### src/rtl/blink_sequencer_if.sv
// Configuration handshake bundle for blink_sequencer: one valid/ready offer
// carrying the four pattern fields.
interface blink_sequencer_if;
  logic       cfg_valid;
  logic [3:0] cfg_on;
  logic [3:0] cfg_off;
  logic [3:0] cfg_count;
  logic [3:0] cfg_pause;
  logic       cfg_ready;

  modport master (
    output cfg_valid, cfg_on, cfg_off, cfg_count, cfg_pause,
    input  cfg_ready
  );

  modport slave (
    input  cfg_valid, cfg_on, cfg_off, cfg_count, cfg_pause,
    output cfg_ready
  );
endinterface

### src/rtl/blink_sequencer.sv
// LED burst generator: N blinks then a pause, timed in prescaler ticks. New
// configuration waits in a shadow register and is adopted only at burst edges.
module blink_sequencer #(
  parameter int unsigned CNT_W    = 26,
  parameter int unsigned PRESCALE = 3000000
) (
  input  logic               clk,
  input  logic               rst,
  input  logic               enable_i,
  blink_sequencer_if.slave   cfg_if,
  output logic               led_o,
  output logic               busy_o,
  output logic               burst_done_o,
  output logic               tick_o,
  output logic [CNT_W-1:0]   presc_o
);

  typedef enum logic [1:0] {S_IDLE, S_ON, S_OFF, S_PAUSE} state_t;

  typedef struct packed {
    logic [3:0] on;
    logic [3:0] off;
    logic [3:0] count;
    logic [3:0] pause;
  } cfg_t;

  localparam logic [CNT_W-1:0] PRESC_LAST = CNT_W'(PRESCALE - 1);

  state_t             state_q, state_d;
  logic [CNT_W-1:0]   presc_q, presc_d;
  logic [3:0]         phase_q, phase_d;
  logic [3:0]         blink_q, blink_d;
  cfg_t               act_q, act_d;
  cfg_t               shadow_q, shadow_d;
  logic               pending_q, pending_d;
  logic               led_q, led_d;

  cfg_t               cfg_in;
  logic               tick;
  logic               xfer;
  logic               load;
  logic               reload;
  logic               burst_done;
  logic               phase_end;
  logic [3:0]         phase_len;

  assign cfg_in = '{on: cfg_if.cfg_on, off: cfg_if.cfg_off,
                    count: cfg_if.cfg_count, pause: cfg_if.cfg_pause};

  // Presc is held at 0 in IDLE and PRESCALE >= 2, so tick can never fire there.
  assign tick             = (presc_q == PRESC_LAST);
  assign cfg_if.cfg_ready = !rst && ((state_q == S_IDLE) || !pending_q);
  assign xfer             = cfg_if.cfg_valid && cfg_if.cfg_ready;

  always_comb begin
    phase_len = 4'd1;
    case (state_q)
      S_ON:    phase_len = (act_q.on  == 4'd0) ? 4'd1 : act_q.on;
      S_OFF:   phase_len = (act_q.off == 4'd0) ? 4'd1 : act_q.off;
      S_PAUSE: phase_len = act_q.pause;
      default: phase_len = 4'd1;
    endcase
  end

  assign phase_end = tick && (phase_q == phase_len - 4'd1);

  // NOTE: every signal written below gets a default first, so no path through
  // the block leaves one unassigned and no latch is inferred.
  always_comb begin
    state_d    = state_q;
    presc_d    = tick ? '0 : presc_q + 1'b1;
    phase_d    = phase_q;
    blink_d    = blink_q;
    act_d      = act_q;
    shadow_d   = xfer ? cfg_in : shadow_q;
    load       = 1'b0;
    reload     = 1'b0;
    burst_done = 1'b0;

    if (state_q == S_IDLE) begin
      presc_d = '0;
      if (enable_i && shadow_q.count != 4'd0) begin
        load    = 1'b1;
        state_d = S_ON;
        phase_d = '0;
        blink_d = '0;
      end
    end else if (!enable_i) begin
      state_d = S_IDLE;
      presc_d = '0;
      phase_d = '0;
      blink_d = '0;
    end else begin
      if (tick) phase_d = phase_q + 4'd1;
      if (phase_end) begin
        phase_d = '0;
        case (state_q)
          S_ON: state_d = S_OFF;
          S_OFF: begin
            if ({1'b0, blink_q} + 5'd1 < {1'b0, act_q.count}) begin
              blink_d = blink_q + 4'd1;
              state_d = S_ON;
            end else begin
              burst_done = 1'b1;
              blink_d    = '0;
              if (act_q.pause != 4'd0) state_d = S_PAUSE;
              else                     reload  = 1'b1;
            end
          end
          default: reload = 1'b1;
        endcase
      end
      // Burst boundary: adopt the old shadow even if a new offer lands now.
      if (reload) begin
        load    = 1'b1;
        state_d = (shadow_q.count != 4'd0) ? S_ON : S_IDLE;
      end
    end

    if (load) act_d = shadow_q;

    if (xfer && (state_q != S_IDLE || load)) pending_d = 1'b1;
    else if (load)                           pending_d = 1'b0;
    else                                     pending_d = pending_q;

    led_d = (state_d == S_ON);
  end

  // NOTE: state registers use non-blocking assignments so every flop samples
  // the pre-edge values of the others, independent of statement order.
  always_ff @(posedge clk or posedge rst) begin
    if (rst) begin
      state_q   <= S_IDLE;
      presc_q   <= '0;
      phase_q   <= '0;
      blink_q   <= '0;
      act_q     <= '0;
      shadow_q  <= '0;
      pending_q <= 1'b0;
      led_q     <= 1'b0;
    end else begin
      state_q   <= state_d;
      presc_q   <= presc_d;
      phase_q   <= phase_d;
      blink_q   <= blink_d;
      act_q     <= act_d;
      shadow_q  <= shadow_d;
      pending_q <= pending_d;
      led_q     <= led_d;
    end
  end

  assign led_o        = led_q;
  assign busy_o       = (state_q != S_IDLE);
  assign burst_done_o = burst_done;
  assign tick_o       = tick;
  assign presc_o      = presc_q;

endmodule

### src/flat_wrapper.sv
// flat-port wrapper written by rule: the top's interface ports become plain ports
module blink_sequencer_flat 
#(
  parameter int unsigned CNT_W    = 26,
  parameter int unsigned PRESCALE = 3000000
)
  (clk, rst, enable_i, led_o, busy_o, burst_done_o, tick_o, presc_o, cfg_if_cfg_valid, cfg_if_cfg_on, cfg_if_cfg_off, cfg_if_cfg_count, cfg_if_cfg_pause, cfg_if_cfg_ready);
  blink_sequencer_if cfg_if_i ();
  input  logic clk;
  input  logic rst;
  input  logic enable_i;
  output logic led_o;
  output logic busy_o;
  output logic burst_done_o;
  output logic tick_o;
  output logic [CNT_W-1:0] presc_o;
  input wire logic [$bits(cfg_if_i.cfg_valid)-1:0] cfg_if_cfg_valid;
  input wire logic [$bits(cfg_if_i.cfg_on)-1:0] cfg_if_cfg_on;
  input wire logic [$bits(cfg_if_i.cfg_off)-1:0] cfg_if_cfg_off;
  input wire logic [$bits(cfg_if_i.cfg_count)-1:0] cfg_if_cfg_count;
  input wire logic [$bits(cfg_if_i.cfg_pause)-1:0] cfg_if_cfg_pause;
  output wire logic [$bits(cfg_if_i.cfg_ready)-1:0] cfg_if_cfg_ready;
  assign cfg_if_i.cfg_valid = cfg_if_cfg_valid;
  assign cfg_if_i.cfg_on = cfg_if_cfg_on;
  assign cfg_if_i.cfg_off = cfg_if_cfg_off;
  assign cfg_if_i.cfg_count = cfg_if_cfg_count;
  assign cfg_if_i.cfg_pause = cfg_if_cfg_pause;
  assign cfg_if_cfg_ready = cfg_if_i.cfg_ready;
  blink_sequencer #(.CNT_W(CNT_W), .PRESCALE(PRESCALE)) u_core (.clk(clk), .rst(rst), .enable_i(enable_i), .cfg_if(cfg_if_i), .led_o(led_o), .busy_o(busy_o), .burst_done_o(burst_done_o), .tick_o(tick_o), .presc_o(presc_o));
endmodule
### config.mk
export PLATFORM = asap7
export DESIGN_NAME = blink_sequencer_flat
export DESIGN_NICKNAME = d
export VERILOG_FILES = /design/src/rtl/blink_sequencer_if.sv /design/src/rtl/blink_sequencer.sv /design/src/flat_wrapper.sv
export SDC_FILE = /design/constraint.sdc
export NUM_CORES = 1
export LEC_CHECK = 0
export BUFFER_PORTS_ARGS = -buffer_cell BUFx2_ASAP7_75t_R
export CORE_MARGIN = 2.5
export CORE_UTILIZATION = 50
export CORNER = BC
export DETAILED_ROUTE_END_ITERATION = 12
export GPL_TIMING_DRIVEN = 0
export HOLD_SLACK_MARGIN = 6.0
export PLACE_DENSITY = 0.72
export SYNTH_ARGS = -nofsm -noshare
export SYNTH_HDL_FRONTEND = slang
export SYNTH_SLANG_ARGS = --single-unit
### constraint.sdc
# times in ps, capacitances in fF
create_clock -name clk -period 780 [get_ports clk]
set_input_delay 78 -clock clk [delete_from_list [all_inputs] [get_ports clk]]
set_output_delay 78 -clock clk [all_outputs]
set_load 3 [all_outputs]
### asap7_excerpts/config.mk
# Some lines of asap7/config.mk
# A value set with ?= is a default, which the design's own settings replace.
export DONT_USE_CELLS          = *x1p*_ASAP7* *xp*_ASAP7*
export DONT_USE_CELLS          += SDF* ICG*
export IO_PLACER_H             ?= M4
export IO_PLACER_V             ?= M5
export MIN_ROUTING_LAYER       ?= M2
export MIN_CLK_ROUTING_LAYER   ?= M4
export MAX_ROUTING_LAYER       ?= M7
### asap7_excerpts/tech.lef
# Some lines of asap7/lef/asap7_tech_1x_201209.lef
LAYER M2
  TYPE ROUTING ;
  DIRECTION HORIZONTAL ;
  WIDTH 0.018 ;
  PITCH 0.045 0.036 ;
END M2
LAYER M3
  TYPE ROUTING ;
  DIRECTION VERTICAL ;
  PITCH 0.036 ;
  WIDTH 0.018 ;
END M3
LAYER M4
  TYPE ROUTING ;
  DIRECTION HORIZONTAL ;
  PITCH 0.048 ;
  WIDTH 0.024 ;
END M4
LAYER M5
  TYPE ROUTING ;
  DIRECTION VERTICAL ;
  PITCH 0.048 ;
  WIDTH 0.024 ;
END M5
LAYER M6
  TYPE ROUTING ;
  DIRECTION HORIZONTAL ;
  PITCH 0.064 ;
  WIDTH 0.032 ;
END M6
LAYER M7
  TYPE ROUTING ;
  DIRECTION VERTICAL ;
  PITCH 0.064 ;
  WIDTH 0.032 ;
  TYPE ROUTING ;
  DIRECTION VERTICAL ;
END M7
# Some lines of asap7/lef/asap7sc7p5t_28_R_1x_220121a.lef
SITE asap7sc7p5t
  CLASS CORE ;
  SIZE 0.054 BY 0.270 ;
END asap7sc7p5t
### asap7_excerpts/setRC.tcl
# Some lines of asap7/setRC.tcl
# kohm/um and fF/um, for estimates until the routed wires are extracted.
set_layer_rc -layer M2 -resistance 4.62311E-02 -capacitance 1.84542E-01
set_layer_rc -layer M3 -resistance 3.63251E-02 -capacitance 1.53955E-01
set_layer_rc -layer M4 -resistance 2.03083E-02 -capacitance 1.89434E-01
set_layer_rc -layer M5 -resistance 1.93005E-02 -capacitance 1.71593E-01
set_layer_rc -layer M6 -resistance 1.18619E-02 -capacitance 1.76146E-01
set_layer_rc -layer M7 -resistance 1.25311E-02 -capacitance 1.47030E-01
set_wire_rc -signal -resistance 3.23151E-02 -capacitance 1.73323E-01
set_wire_rc -clock -resistance 5.13971E-02 -capacitance 1.44549E-01
### asap7_excerpts/cells.lib
/* Parts of the Liberty data used for synthesis and timing (excerpt, values as in the source).
   Cells: for some kinds of gate, the type with the most total area after synthesis of the first
   run. It also covers part of the worst setup path after layout of the first run. Some of that
   path's arcs have their delay table, in full. Units and nominal conditions, the same in each file,
   are given once. Everything else is left out. */
/* asap7/lib/NLDM/asap7sc7p5t_INVBUF_RVT_FF_nldm_220122.lib.gz */
library (asap7sc7p5t_INVBUF_RVT_FF_nldm_211120) {
  delay_model : table_lookup;
  capacitive_load_unit (1,ff);
  leakage_power_unit : "1pW";
  time_unit : "1ps";
  voltage_unit : "1V";
  nom_temperature : 0;
  nom_voltage : 0.77;
  operating_conditions (PVT_0P77V_0C) {
    process : 1;
    temperature : 0;
    voltage : 0.77;
  }
  cell (INVx1_ASAP7_75t_R) {
    area : 0.04374;
    leakage_power () {
      value : 32.6162;
    }
    pin (Y) {
      direction : output;
      function : "!A";
    }
    pin (A) {
      direction : input;
      capacitance : 0.683716;
    }
  }
}
/* asap7/lib/NLDM/asap7sc7p5t_OA_RVT_FF_nldm_211120.lib.gz */
library (asap7sc7p5t_OA_RVT_FF_nldm_211120) {
  cell (OA21x2_ASAP7_75t_R) {
    area : 0.10206;
    leakage_power () {
      value : 118.393;
    }
    pin (Y) {
      direction : output;
      function : "(A1 * B) + (A2 * B)";
    }
    pin (A1) {
      direction : input;
      capacitance : 0.618357;
    }
    pin (A2) {
      direction : input;
      capacitance : 0.64849;
    }
    pin (B) {
      direction : input;
      capacitance : 0.636321;
    }
  }
}
/* asap7/lib/NLDM/asap7sc7p5t_SIMPLE_RVT_FF_nldm_211120.lib.gz */
library (asap7sc7p5t_SIMPLE_RVT_FF_nldm_250407) {
  lu_table_template (delay_template_7x7) {
    variable_1 : input_net_transition;
    variable_2 : total_output_net_capacitance;
  }
  cell (AND3x1_ASAP7_75t_R) {
    area : 0.08748;
    cell_leakage_power : 64.4823;
    leakage_power () {
      value : 64.4823;
    }
    pin (Y) {
      direction : output;
      function : "(A * B * C)";
    }
    pin (A) {
      direction : input;
      capacitance : 0.653322;
    }
    pin (B) {
      direction : input;
      capacitance : 0.612447;
    }
    pin (C) {
      direction : input;
      capacitance : 0.645417;
    }
  }
  cell (AND5x1_ASAP7_75t_R) {
    area : 0.11664;
    pin (Y) {
      direction : output;
      function : "(A * B * C * D * E)";
      timing () {
        related_pin : "D";
        timing_sense : positive_unate;
        timing_type : combinational;
        cell_rise (delay_template_7x7) {
          index_1 ("5, 10, 20, 40, 80, 160, 320");
          index_2 ("5.76, 11.52, 23.04, 46.08, 92.16, 184.32, 368.64");
          values ( \
            "42.9185, 58.836, 89.3039, 149.713, 270.381, 511.611, 994.218", \
            "43.6827, 59.6158, 90.0994, 150.503, 271.18, 512.439, 995.012", \
            "45.0067, 60.9195, 91.405, 151.814, 272.504, 513.751, 996.309", \
            "47.126, 63.0928, 93.5832, 153.995, 274.685, 515.939, 998.502", \
            "50.1902, 66.3245, 96.971, 157.379, 278.068, 519.279, 1001.85", \
            "54.5747, 70.8644, 101.591, 162.296, 282.972, 524.229, 1006.7", \
            "60.6272, 77.1725, 108.086, 168.774, 289.742, 531.013, 1013.56" \
          );
        }
      }
    }
    pin (A) {
      direction : input;
      capacitance : 0.565781;
    }
    pin (B) {
      direction : input;
      capacitance : 0.521039;
    }
    pin (C) {
      direction : input;
      capacitance : 0.519626;
    }
    pin (D) {
      direction : input;
      capacitance : 0.519304;
    }
    pin (E) {
      direction : input;
      capacitance : 0.560405;
    }
  }
  cell (NAND2x1_ASAP7_75t_R) {
    area : 0.08748;
    cell_leakage_power : 73.0228;
    leakage_power () {
      value : 73.0228;
    }
    pin (Y) {
      direction : output;
      function : "(!A) + (!B)";
    }
    pin (A) {
      direction : input;
      capacitance : 1.07898;
    }
    pin (B) {
      direction : input;
      capacitance : 1.08055;
    }
  }
  cell (OR3x1_ASAP7_75t_R) {
    area : 0.08748;
    pin (Y) {
      direction : output;
      function : "(A) + (B) + (C)";
      timing () {
        related_pin : "C";
        timing_sense : positive_unate;
        timing_type : combinational;
        cell_rise (delay_template_7x7) {
          index_1 ("5, 10, 20, 40, 80, 160, 320");
          index_2 ("0.72, 1.44, 2.88, 5.76, 11.52, 23.04, 46.08");
          values ( \
            "10.8984, 13.0172, 16.9539, 24.597, 39.7322, 69.8969, 130.182", \
            "12.4113, 14.5187, 18.4588, 26.1108, 41.2496, 71.4242, 131.708", \
            "14.7393, 16.8763, 20.8382, 28.5118, 43.6501, 73.8288, 134.117", \
            "17.8005, 19.9272, 23.8788, 31.6035, 46.7855, 76.967, 137.253", \
            "21.6084, 23.808, 27.7813, 35.4523, 50.6587, 80.9471, 141.223", \
            "25.9716, 28.3187, 32.3584, 40.0004, 55.161, 85.4312, 145.828", \
            "30.2897, 32.9938, 37.2937, 44.9949, 60.1858, 90.4715, 150.883" \
          );
        }
      }
    }
    pin (A) {
      direction : input;
      capacitance : 0.653695;
    }
    pin (B) {
      direction : input;
      capacitance : 0.613187;
    }
    pin (C) {
      direction : input;
      capacitance : 0.646268;
    }
  }
}
/* asap7/lib/NLDM/asap7sc7p5t_SEQ_RVT_FF_nldm_220123.lib */
library (asap7sc7p5t_SEQ_RVT_FF_nldm_220123) {
  cell (DFFASRHQNx1_ASAP7_75t_R) {
    area : 0.37908;
    leakage_power () {
      value : 190.671;
    }
    pin (QN) {
      direction : output;
      function : "IQN";
    }
    pin (CLK) {
      direction : input;
      capacitance : 0.503152;
    }
    pin (D) {
      direction : input;
      capacitance : 0.623429;
    }
    pin (RESETN) {
      direction : input;
      capacitance : 0.802909;
    }
    pin (SETN) {
      direction : input;
      capacitance : 1.16446;
    }
    ff (IQN,IQNN) {
      clear : "!SETN";
      clocked_on : "CLK";
      next_state : "!D";
      preset : "!RESETN";
    }
  }
}
* Cells and area after synthesis of the first run, for the excerpt's cell types
Instances and area:
- DFFASRHQNx1 | count 70, total area 26.536 µm²
- AND3x1 | count 44, total area 3.849 µm²
- NAND2x1 | count 38, total area 3.324 µm²
- INVx1 | count 54, total area 2.362 µm²
- OA21x2 | count 22, total area 2.245 µm²
- OR3x1 | count 19, total area 1.662 µm²
- AND5x1 | count 6, total area 0.700 µm²
- other types (36) | count 149, total area 17.000 µm²
- all cells | count 402, total area 57.678 µm²

* Cell delays on the worst setup path of the routed design of the first run
With extracted wires. A load is pins plus wire; the timer also models wire resistance, so a delay can differ from the table's value at that load.
Start of the path: path type register to output, clock arrival at the launching flip-flop 46.1 ps
Arc by arc:
- DFFASRHQNx1 | timing arc CLK->QN, edges rise->rise, wire delay to the input 0.0 ps, input slew 17.7 ps, fanout 6, load capacitance 4.60 fF, arc delay 55.5 ps
- INVx1 | timing arc A->Y, edges rise->fall, wire delay to the input 0.1 ps, input slew 38.8 ps, fanout 7, load capacitance 6.12 fF, arc delay 27.6 ps
- OA211x2 | timing arc B->Y, edges fall->fall, wire delay to the input 0.2 ps, input slew 37.7 ps, fanout 4, load capacitance 4.63 fF, arc delay 41.6 ps
- OAI21x1 | timing arc A1->Y, edges fall->rise, wire delay to the input 1.1 ps, input slew 20.8 ps, fanout 2, load capacitance 1.83 fF, arc delay 15.2 ps
- AND5x1 | timing arc C->Y, edges rise->rise, wire delay to the input 0.2 ps, input slew 19.0 ps, fanout 3, load capacitance 2.89 fF, arc delay 36.3 ps
- OR3x1 | timing arc C->Y, edges rise->rise, wire delay to the input 0.2 ps, input slew 24.6 ps, fanout 1, load capacitance 0.70 fF, arc delay 15.3 ps
- OA211x2 | timing arc C->Y, edges rise->rise, wire delay to the input 0.1 ps, input slew 7.2 ps, fanout 3, load capacitance 2.71 fF, arc delay 23.0 ps
- AND5x1 | timing arc D->Y, edges rise->rise, wire delay to the input 0.3 ps, input slew 14.1 ps, fanout 1, load capacitance 0.82 fF, arc delay 30.6 ps
- BUFx2 | timing arc A->Y, edges rise->rise, wire delay to the input 0.1 ps, input slew 13.3 ps, fanout 1, load capacitance 3.46 fF, arc delay 18.2 ps
End of the path: arrival time 312.1 ps, required time 702.0 ps, setup slack 389.9 ps

==> flow_summary.ini, run 1 <==
[yosys]
ys_seq_area_frac = 0.460
netlist_instances = 402
yosys.cell_types.count = 43
synth.area.top_cells = DFFASRHQNx1 46%, AND3x1 6.7%, NAND2x1 5.8%
ys.flop_type = DFFASRHQNx1
async_flop_share = 1.00
synth.largest_area_cell = DFFASRHQNx1
syn_area_um2 = 57.7
synth_top_area_frac = 0.460
yosysWarnings = 1
ys_seq_elements = 70
avgSynthCellArea_um2 = 0.143

[die]
dieHeight_um = 15.7
die_x_um = 15.7
ios = 51
initial_core_util = 0.512
die_area_um2 = 248
row_count = 39
core_area_um2 = 113

[detailed_routing]
vias = 4097
drtPass1Iterations = 3
viasPerCell = 6.65
wl_per_cell_um = 1.84
wirelength_mm = 1.13
ant_nets = 0
drt_iter0_markers = 125
drc = 0

[cts]
clk_latency_ps = 47
cts_tree = built
clk_pin_slew_ps = 18
cts.sinks = 70
cts_resized = 0
cts_max_path_buffers = 2
clockRootBuffer = BUFx4
numCtsBuffers = 9
cts_setup_buffers = 0
h-tree-depth = 3
cts_hold_buf = 0

[final_layout]
seq_area_um2 = 26.5
postLayoutCoreUtil = 0.609
nFillCells = 651
layout.nets = 553
multi_input_area_um2 = 27.6
final_layout_size_suffix_gt1_frac = 0.297
most-common-layout-cells = 70 x DFFASRHQNx1, 70 x TIEHIx1, 64 x BUFx2
final_cell_area_um2 = 68.6
syn_to_final_growth_pct = 18.9
diodes = 0

[setup_path]
path_class = reg -> out
slowest_delay_ps = 56
crit_path_start = u_core.state_q[0]
crit_fanout = 7
reg2reg_depth = 10
required_ps = 702
cp_slowest_cell = DFFASRHQNx1
rrSetupSlack_ps = 450
crit_end = burst_done_o
cp-start-kind = flip-flop
endpoint_kind = primary output
critical_path.cell_chain = INVx1, OA211x2, OAI21x1, AND5x1, OR3x1, OA211x2, AND5x1, BUFx2
rr_endpoint = u_core.act_q[9]
r2r-start = u_core.state_q[0]
timing.critical_path.arrival_ps = 312

[sta]
slew_headroom = 0.639
drv_slew = 0
fin_setup_tns_ps = 0
finalSetupViolCount = 0
rsz0062_at_grt = false
post-route-period-util = 0.500
tightest_slew_ps = 115
hold_ws_ps = 39.3
hold_viol = 0
min_period_ps = 390
fmax_mhz = 2560
finalClockSkew_ps = 3.32

[placement]
placed_area_um2 = 67.0
place.gp.congestion = 0.562
io_buffers = 50
dp_hpwl_um = 890

[grt]
grt_pass1_wl_mm = 1.84
grt_max_degree = 38
track_usage = 0.0565
grt_pass1_vias = 3701
grt_overflow = 0

[power_and_ir_drop]
power.density_nw_per_um2 = 4740
peakVddDrop_mv = 1.82
leakagePower_nw = 34.6

[worst_hold_path]
hold_path.class = reg -> reg

[run]
maxCapViolCount = 0

[outcome]
status = complete, no violations
[state kept, by name (all words and copies together), names as in the netlist]
signal / flops
u_core.act_q: 16
u_core.blink_q: 4
u_core.led_o: 1
u_core.pending_q: 1
u_core.phase_q: 4
u_core.presc_o: 26
u_core.shadow_q: 16
u_core.state_q: 2
[report_power, final]
part | switching, W | internal, W
Sequential | 0.0000192 | 0.000125
Combinational | 0.0000473 | 0.0000411
Clock | 0.0000509 | 0.0000414
Total | 0.000117 | 0.000207
[cell usage after synthesis, drive strengths merged, types with 3 or more instances]
| cell | count |
|---|---|
| OR3 | 25 |
| OA31 | 3 |
| OA21 | 22 |
| AND2 | 16 |
| NAND2 | 39 |
| OR4 | 6 |
| OR2 | 8 |
| XNOR2 | 7 |
| DFFASRHQN | 70 |
| NOR2 | 7 |
| BUF | 15 |
| AOI21 | 19 |
| AND3 | 44 |
| AND5 | 6 |
| OAI21 | 14 |
| AO21 | 8 |
| MAJ | 3 |
| OA211 | 5 |
| INV | 54 |
| OR5 | 5 |
| AND4 | 10 |
[metrics by stage]
stage	total power, W	worst slack, ps	cells
detailed placement	0.000235	444	600
finish	0.000325	390	616
CTS	0.000326	390	616
global placement	0.000233	365	599
floorplan	0.000222	415	471
global route	0.000337	379	616
[worst min path at each step]
stage                        start            endpoint  cells after the start
2_1_floorplan     u_core.pending_q    u_core.pending_q                      1
3_5_place_dp      u_core.pending_q    u_core.pending_q                      1
3_3_place_gp      u_core.pending_q    u_core.pending_q                      1
5_1_grt        cfg_if_cfg_pause[2]  u_core.shadow_q[2]                      2
6_report       u_core.shadow_q[15]    u_core.act_q[15]                      1
4_1_cts        u_core.shadow_q[15]    u_core.act_q[15]                      1
[worst max-delay path: cells and delay by family (launching register included)]
family / cells / cell delay (ps)
AND/OR/NAND/NOR: 3 / 82
buffers and inverters: 2 / 46
flip-flops: 1 / 56
AO/OA/AOI/OAI: 3 / 80
[cell families (layout without fill, tap and decap cells)]
logic type,after synthesis,after routing,synth area share
AOI/OAI and AO/OA,83,83,0.174
DFF,70,70,0.460
other,1,70,0.000758
buffers and inverters,69,136,0.0614
and+or+nand+nor,168,168,0.275
adders and majority gates,3,3,0.00683
xor gates and xnor gates,8,8,0.0225
[cell type report]
cell class	count	share of cell area
buffer	15	0.0172
clock buffer	11	0.0179
clock inverter	5	0.00574
inverter	54	0.0347
multi-input combinational	262	0.402
sequential	70	0.387
tap	78	0.0332
tie	70	0.0447
timing repair buffer	51	0.0578
[routing by layer]
layer,GRT usage,wire length [um]
M7,0,0
M6,0,0
M5,0.0174,41
M4,0.0239,112
M3,0.107,547
M2,0.129,430
Power figures use the tool's default switching activity.
==> run 2: changes to the inputs <==
--- a/config.mk
+++ b/config.mk
@@ -12,7 +12,7 @@
 export DETAILED_ROUTE_END_ITERATION = 12
 export GPL_TIMING_DRIVEN = 0
 export HOLD_SLACK_MARGIN = 6.0
-export PLACE_DENSITY = 0.72
+export PLACE_DENSITY = 0.74
 export SYNTH_ARGS = -nofsm -noshare
 export SYNTH_HDL_FRONTEND = slang
 export SYNTH_SLANG_ARGS = --single-unit
==> constraint.sdc (replaced) <==
# times in ps, capacitances in fF
create_clock -name clk -period 320 [get_ports clk]
set_input_delay 32 -clock clk [delete_from_list [all_inputs] [get_ports clk]]
set_output_delay 32 -clock clk [all_outputs]
set_load 3 [all_outputs]
==> flow_summary.ini, run 2 (synthesis results as in run 1) <==
[outcome]
status = complete, no violations

[worst_hold_path]
min_delay_path_depth = 3
hold_path.class = in -> reg
hp-start = cfg_if_cfg_count[2]
min_to = u_core.shadow_q[6]

[run]
maxCapViolCount = 0

[detailed_routing]
drtPass1Iterations = 4
ant_nets = 0
wl_per_cell_um = 1.83
drt_iter0_markers = 81
wirelength_mm = 1.19
viasPerCell = 6.62
drc = 0
vias = 4324

[sta]
hold_ws_ps = 8.64
min_period_ps = 320
rsz0062_at_grt = true
tightest_slew_ps = 81.5
hold_viol = 0
slew_headroom = 0.745
post-route-period-util = 0.999
drv_slew = 0
layout_setup_ws_ps = 0.343
fmax_mhz = 3130
finalClockSkew_ps = 2.89
finalSetupViolCount = 0

[power_and_ir_drop]
p_sw_w = 0.000294
p_int_w = 0.000542
netSwitchingFraction = 0.351
seqPwrFrac = 0.420
pwr-share-clk = 0.295
power.density_nw_per_um2 = 11500
total_power_w = 0.000835
p_comb_frac = 0.285
leakagePower_nw = 38.9
peakVddDrop_mv = 4.50

[setup_path]
required_ps = 288
slowest_delay_ps = 55
timing.critical_path.arrival_ps = 288
path_class = reg -> out
cp_slowest_cell = DFFASRHQNx1
endpoint_kind = primary output
r2r-start = u_core.state_q[0]
critical_path.cell_chain = BUFx3, AND2x4, AO211x2, AO21x1, AND5x2, OR3x1, OA211x2, AND5x1, BUFx3
rr_endpoint = u_core.act_q[8]
cpMostUsedCell = BUFx3
crit_fanout = 4
reg2reg_depth = 12
rrSetupSlack_ps = 7
cp-start-kind = flip-flop

[placement]
dp_worst_setup_slack_ps = -4.72
dp_hpwl_um = 889
place.gp.congestion = 0.566
dp.cells = 601
io_buffers = 50

[die]
die_area_um2 = 248
initial_core_util = 0.512
dieHeight_um = 15.7
die_x_um = 15.7
core_area_um2 = 113
ios = 51
row_count = 39

[final_layout]
final_common_cell = BUFx2
diodes = 0
finalNonFillerCells = 653
final_layout_size_suffix_gt1_frac = 0.348
layout.nets = 590
most-common-layout-cells = 77 x BUFx2, 70 x DFFASRHQNx1, 70 x TIEHIx1
largest_reg_flops = 26
syn_to_final_growth_pct = 25.6

[grt]
grt_pass1_vias = 3947
grt_max_degree = 27
grt_pass1_wl_mm = 1.92
grt_overflow = 0
track_usage = 0.0587

[cts]
cts_max_path_buffers = 2
clk_latency_ps = 47
clockRootBuffer = BUFx4
clk_pin_slew_ps = 18
cts.sinks = 70
cts_tree = built
h-tree-depth = 3
numCtsBuffers = 9
-- run 2: metrics by stage --
step            util  cell area, um2  TNS, ps
2_1_floorplan      -            60.7        0
3_3_place_gp   0.592            66.6     -728
3_5_place_dp   0.598            67.3    -34.2
4_1_cts        0.639            72.0        0
5_1_grt        0.643            72.4    -8.81
6_report       0.643            72.4        0
-- run 2: critical path, delay by kind of cell, from the launching register on --
| kind | cells | cell delay (ps) |
|---|---|---|
| compound gates | 3 | 60 |
| flops | 1 | 55 |
| buf+inv | 2 | 37 |
| simple gates | 4 | 87 |
-- run 2: repair_timing --
item,in CTS,in global routing
setup endpoints to repair,13,16
endpoints found under the hold margin,38,0
resized for setup,8,3
setup buffers,16,4
pin swaps,8,10
hold buffers,17,0
-- run 2: power groups by stage --
stage,registers [W],logic (W),clock network [W]
5_1_grt,0.000354,0.000250,0.000258
2_1_floorplan,0.000352,0.000189,0
3_5_place_dp,0.000358,0.000216,0
6_report,0.000351,0.000238,0.000246
3_3_place_gp,0.000359,0.000210,0
4_1_cts,0.000351,0.000236,0.000247
-- run 2: layer usage --
layer	vias up	track usage	share of wire	routed length (um)
M5	0	0.0216	0.032	38
M6	0	0	0	0
M4	41	0.0154	0.088	105
M1	1649	-	-	-
M2	2382	0.129	0.36	433
M3	252	0.120	0.52	615
M7	-	0	0	0
-- run 2: final cells by class --
type                       instances  area [um2]
fill                             590        40.2
clock inverter                     4       0.335
multi-input combinational        262        27.8
inverter                          54        2.41
buffer                            14        1.22
clock buffer                      12        1.46
tie                               70        3.06
sequential                        70        26.5
timing repair buffer              89        7.29
tap                               78        2.27
-- run 2: how the worst max path moves through the flow --
stage | endpoint | cells past startpoint | start
final | burst_done_o | 9 | u_core.state_q[0]
after global routing | burst_done_o | 9 | u_core.state_q[0]
after CTS | burst_done_o | 9 | u_core.state_q[0]
after detailed placement | u_core.presc_o[25] | 9 | u_core.presc_o[0]
after global placement | u_core.shadow_q[1] | 7 | rst
after floorplan | u_core.shadow_q[4] | 6 | rst
==> run 3: changes to the inputs <==
--- a/config.mk
+++ b/config.mk
@@ -7,12 +7,11 @@
 export LEC_CHECK = 0
 export BUFFER_PORTS_ARGS = -buffer_cell BUFx2_ASAP7_75t_R
 export CORE_MARGIN = 2.5
-export CORE_UTILIZATION = 50
+export CORE_UTILIZATION = 28
 export CORNER = BC
 export DETAILED_ROUTE_END_ITERATION = 12
 export GPL_TIMING_DRIVEN = 0
 export HOLD_SLACK_MARGIN = 6.0
-export PLACE_DENSITY = 0.74
 export SYNTH_ARGS = -nofsm -noshare
 export SYNTH_HDL_FRONTEND = slang
 export SYNTH_SLANG_ARGS = --single-unit
==> flow_summary.ini, run 3 (synthesis results as in run 1) <==
[setup_path]
timing.critical_path.arrival_ps = 282
endpoint_kind = primary output
crit_fanout = 4
cp-start-kind = flip-flop
path_class = reg -> out
required_ps = 288

[detailed_routing]
ant_nets = 0
vias = 4326
drt_iter0_markers = 105
wirelength_mm = 1.25
viasPerCell = 6.25
wirelength_m2_um = 477
m4RoutedLength_um = 107
drc = 0
drtPass1Iterations = 4
wl_m3_um = 636
wl_per_cell_um = 1.81

[power_and_ir_drop]
power.density_nw_per_um2 = 11000
p_int_w = 0.000520
seqPwrFrac = 0.430
pwr-share-clk = 0.270
leakagePower_nw = 39.2
netSwitchingFraction = 0.362
p_comb_frac = 0.300
p_sw_w = 0.000295
peakVddDrop_mv = 2.62

[cts]
clockRootBuffer = BUFx4
clk_latency_ps = 47
cts.sinks = 70
numCtsBuffers = 9
clk_pin_slew_ps = 18
cts_tree = built
h-tree-depth = 3
cts_max_path_buffers = 2

[die]
ios = 51
dieHeight_um = 19.4
initial_core_util = 0.287
die_x_um = 19.4
core_area_um2 = 201
die_area_um2 = 375
row_count = 52

[grt]
grt_pass1_vias = 4036
grt_overflow = 0
grt_max_degree = 43
grt_pass1_wl_mm = 1.99
track_usage = 0.0409

[outcome]
status = complete, no violations

[sta]
slew_headroom = 0.674
post-route-period-util = 0.982
rsz0062_at_grt = true
hold_viol = 0
min_period_ps = 314
drv_slew = 0
hold_ws_ps = 9.07
fmax_mhz = 3180
finalClockSkew_ps = 3.07
layout_setup_ws_ps = 5.81
tightest_slew_ps = 104
fin_setup_tns_ps = 0
finalSetupViolCount = 0

[placement]
io_buffers = 50
place.gp.congestion = 0.543
dp_hpwl_um = 948
dp_worst_setup_slack_ps = -5.09
placed_area_um2 = 67.7

[final_layout]
largest_reg_flops = 26
most-common-layout-cells = 85 x BUFx2, 70 x DFFASRHQNx1, 70 x TIEHIx1
postLayoutCoreUtil = 0.368
layout.nets = 603
diodes = 0
final_cell_area_um2 = 74.0
syn_to_final_growth_pct = 28.3
final_layout_size_suffix_gt1_frac = 0.364
final_common_cell = BUFx2

[run]
maxCapViolCount = 0

[worst_hold_path]
hold_path.class = in -> reg
[run 3: changes by cell type in the layout (fill, tap and decap cells not counted), sizes merged]
cell  before  now
INV       58   59
BUF      115  127
[run 3: path summary, 6_finish.rpt]
check                      slack [ps]  depth (start not counted)                   to               from
min in group asynchronous          17                          3  u_core.shadow_q[11]                rst
max in group asynchronous         236                          4      u_core.act_q[6]                rst
min reg2reg                        39                          1     u_core.pending_q   u_core.pending_q
min                                 9                          3   u_core.shadow_q[9]  cfg_if_cfg_off[1]
max reg2reg                         7                          9   u_core.presc_o[25]  u_core.presc_o[2]
max                                 6                          9         burst_done_o  u_core.state_q[0]
[run 3: power by group through the flow]
stage	Combinational, W	Clock, W	Sequential [W]
after floorplan	0.000189	0	0.000352
after global placement	0.000211	0	0.000359
after detailed placement	0.000216	0	0.000358
after CTS	0.000241	0.000224	0.000351
after global routing	0.000257	0.000235	0.000354
final	0.000244	0.000220	0.000351
[run 3: what timing repair did]
action                                  in CTS  in global routing
endpoints found under the hold margin       28                  8
resized for setup                            9                  4
hold buffers                                17                  8
endpoints found under the setup margin      13                 19
setup buffers                               21                  5
pin swaps                                    9                  5
[run 3: layout make-up]
class,instances,area (um2)
clock inverter,5,0.408
clock buffer,11,1.17
buffer,14,1.25
sequential,70,26.5
tap,104,3.03
timing repair buffer,102,8.14
inverter,54,2.41
tie,70,3.06
multi-input combinational,262,28.0
fill,982,127
[run 3: stage by stage]
| stage | total power, W | cells |
|---|---|---|
| 6_report | 0.000815 | 692 |
| 5_1_grt | 0.000845 | 692 |
| 4_1_cts | 0.000815 | 679 |
| 3_5_place_dp | 0.000574 | 626 |
| 3_3_place_gp | 0.000571 | 625 |
| 2_1_floorplan | 0.000541 | 471 |
[run 3: routing by layer]
layer	part of all wire	vias up	track usage
M7	0	-	0
M6	0	0	0
M5	0.025	0	0.0107
M4	0.085	41	0.0124
M3	0.51	222	0.0851
M2	0.38	2387	0.0897
M1	-	1676	-
[run 3: critical path: stages (launching register included)]
cell,delay (ps)
DFFASRHQNx1,55
BUFx3,21
AND2x4,14
AO211x2,19
AO21x1,19
AND5x2,31
OR3x1,12
OA211x2,22
AND5x2,25
BUFx6f,14
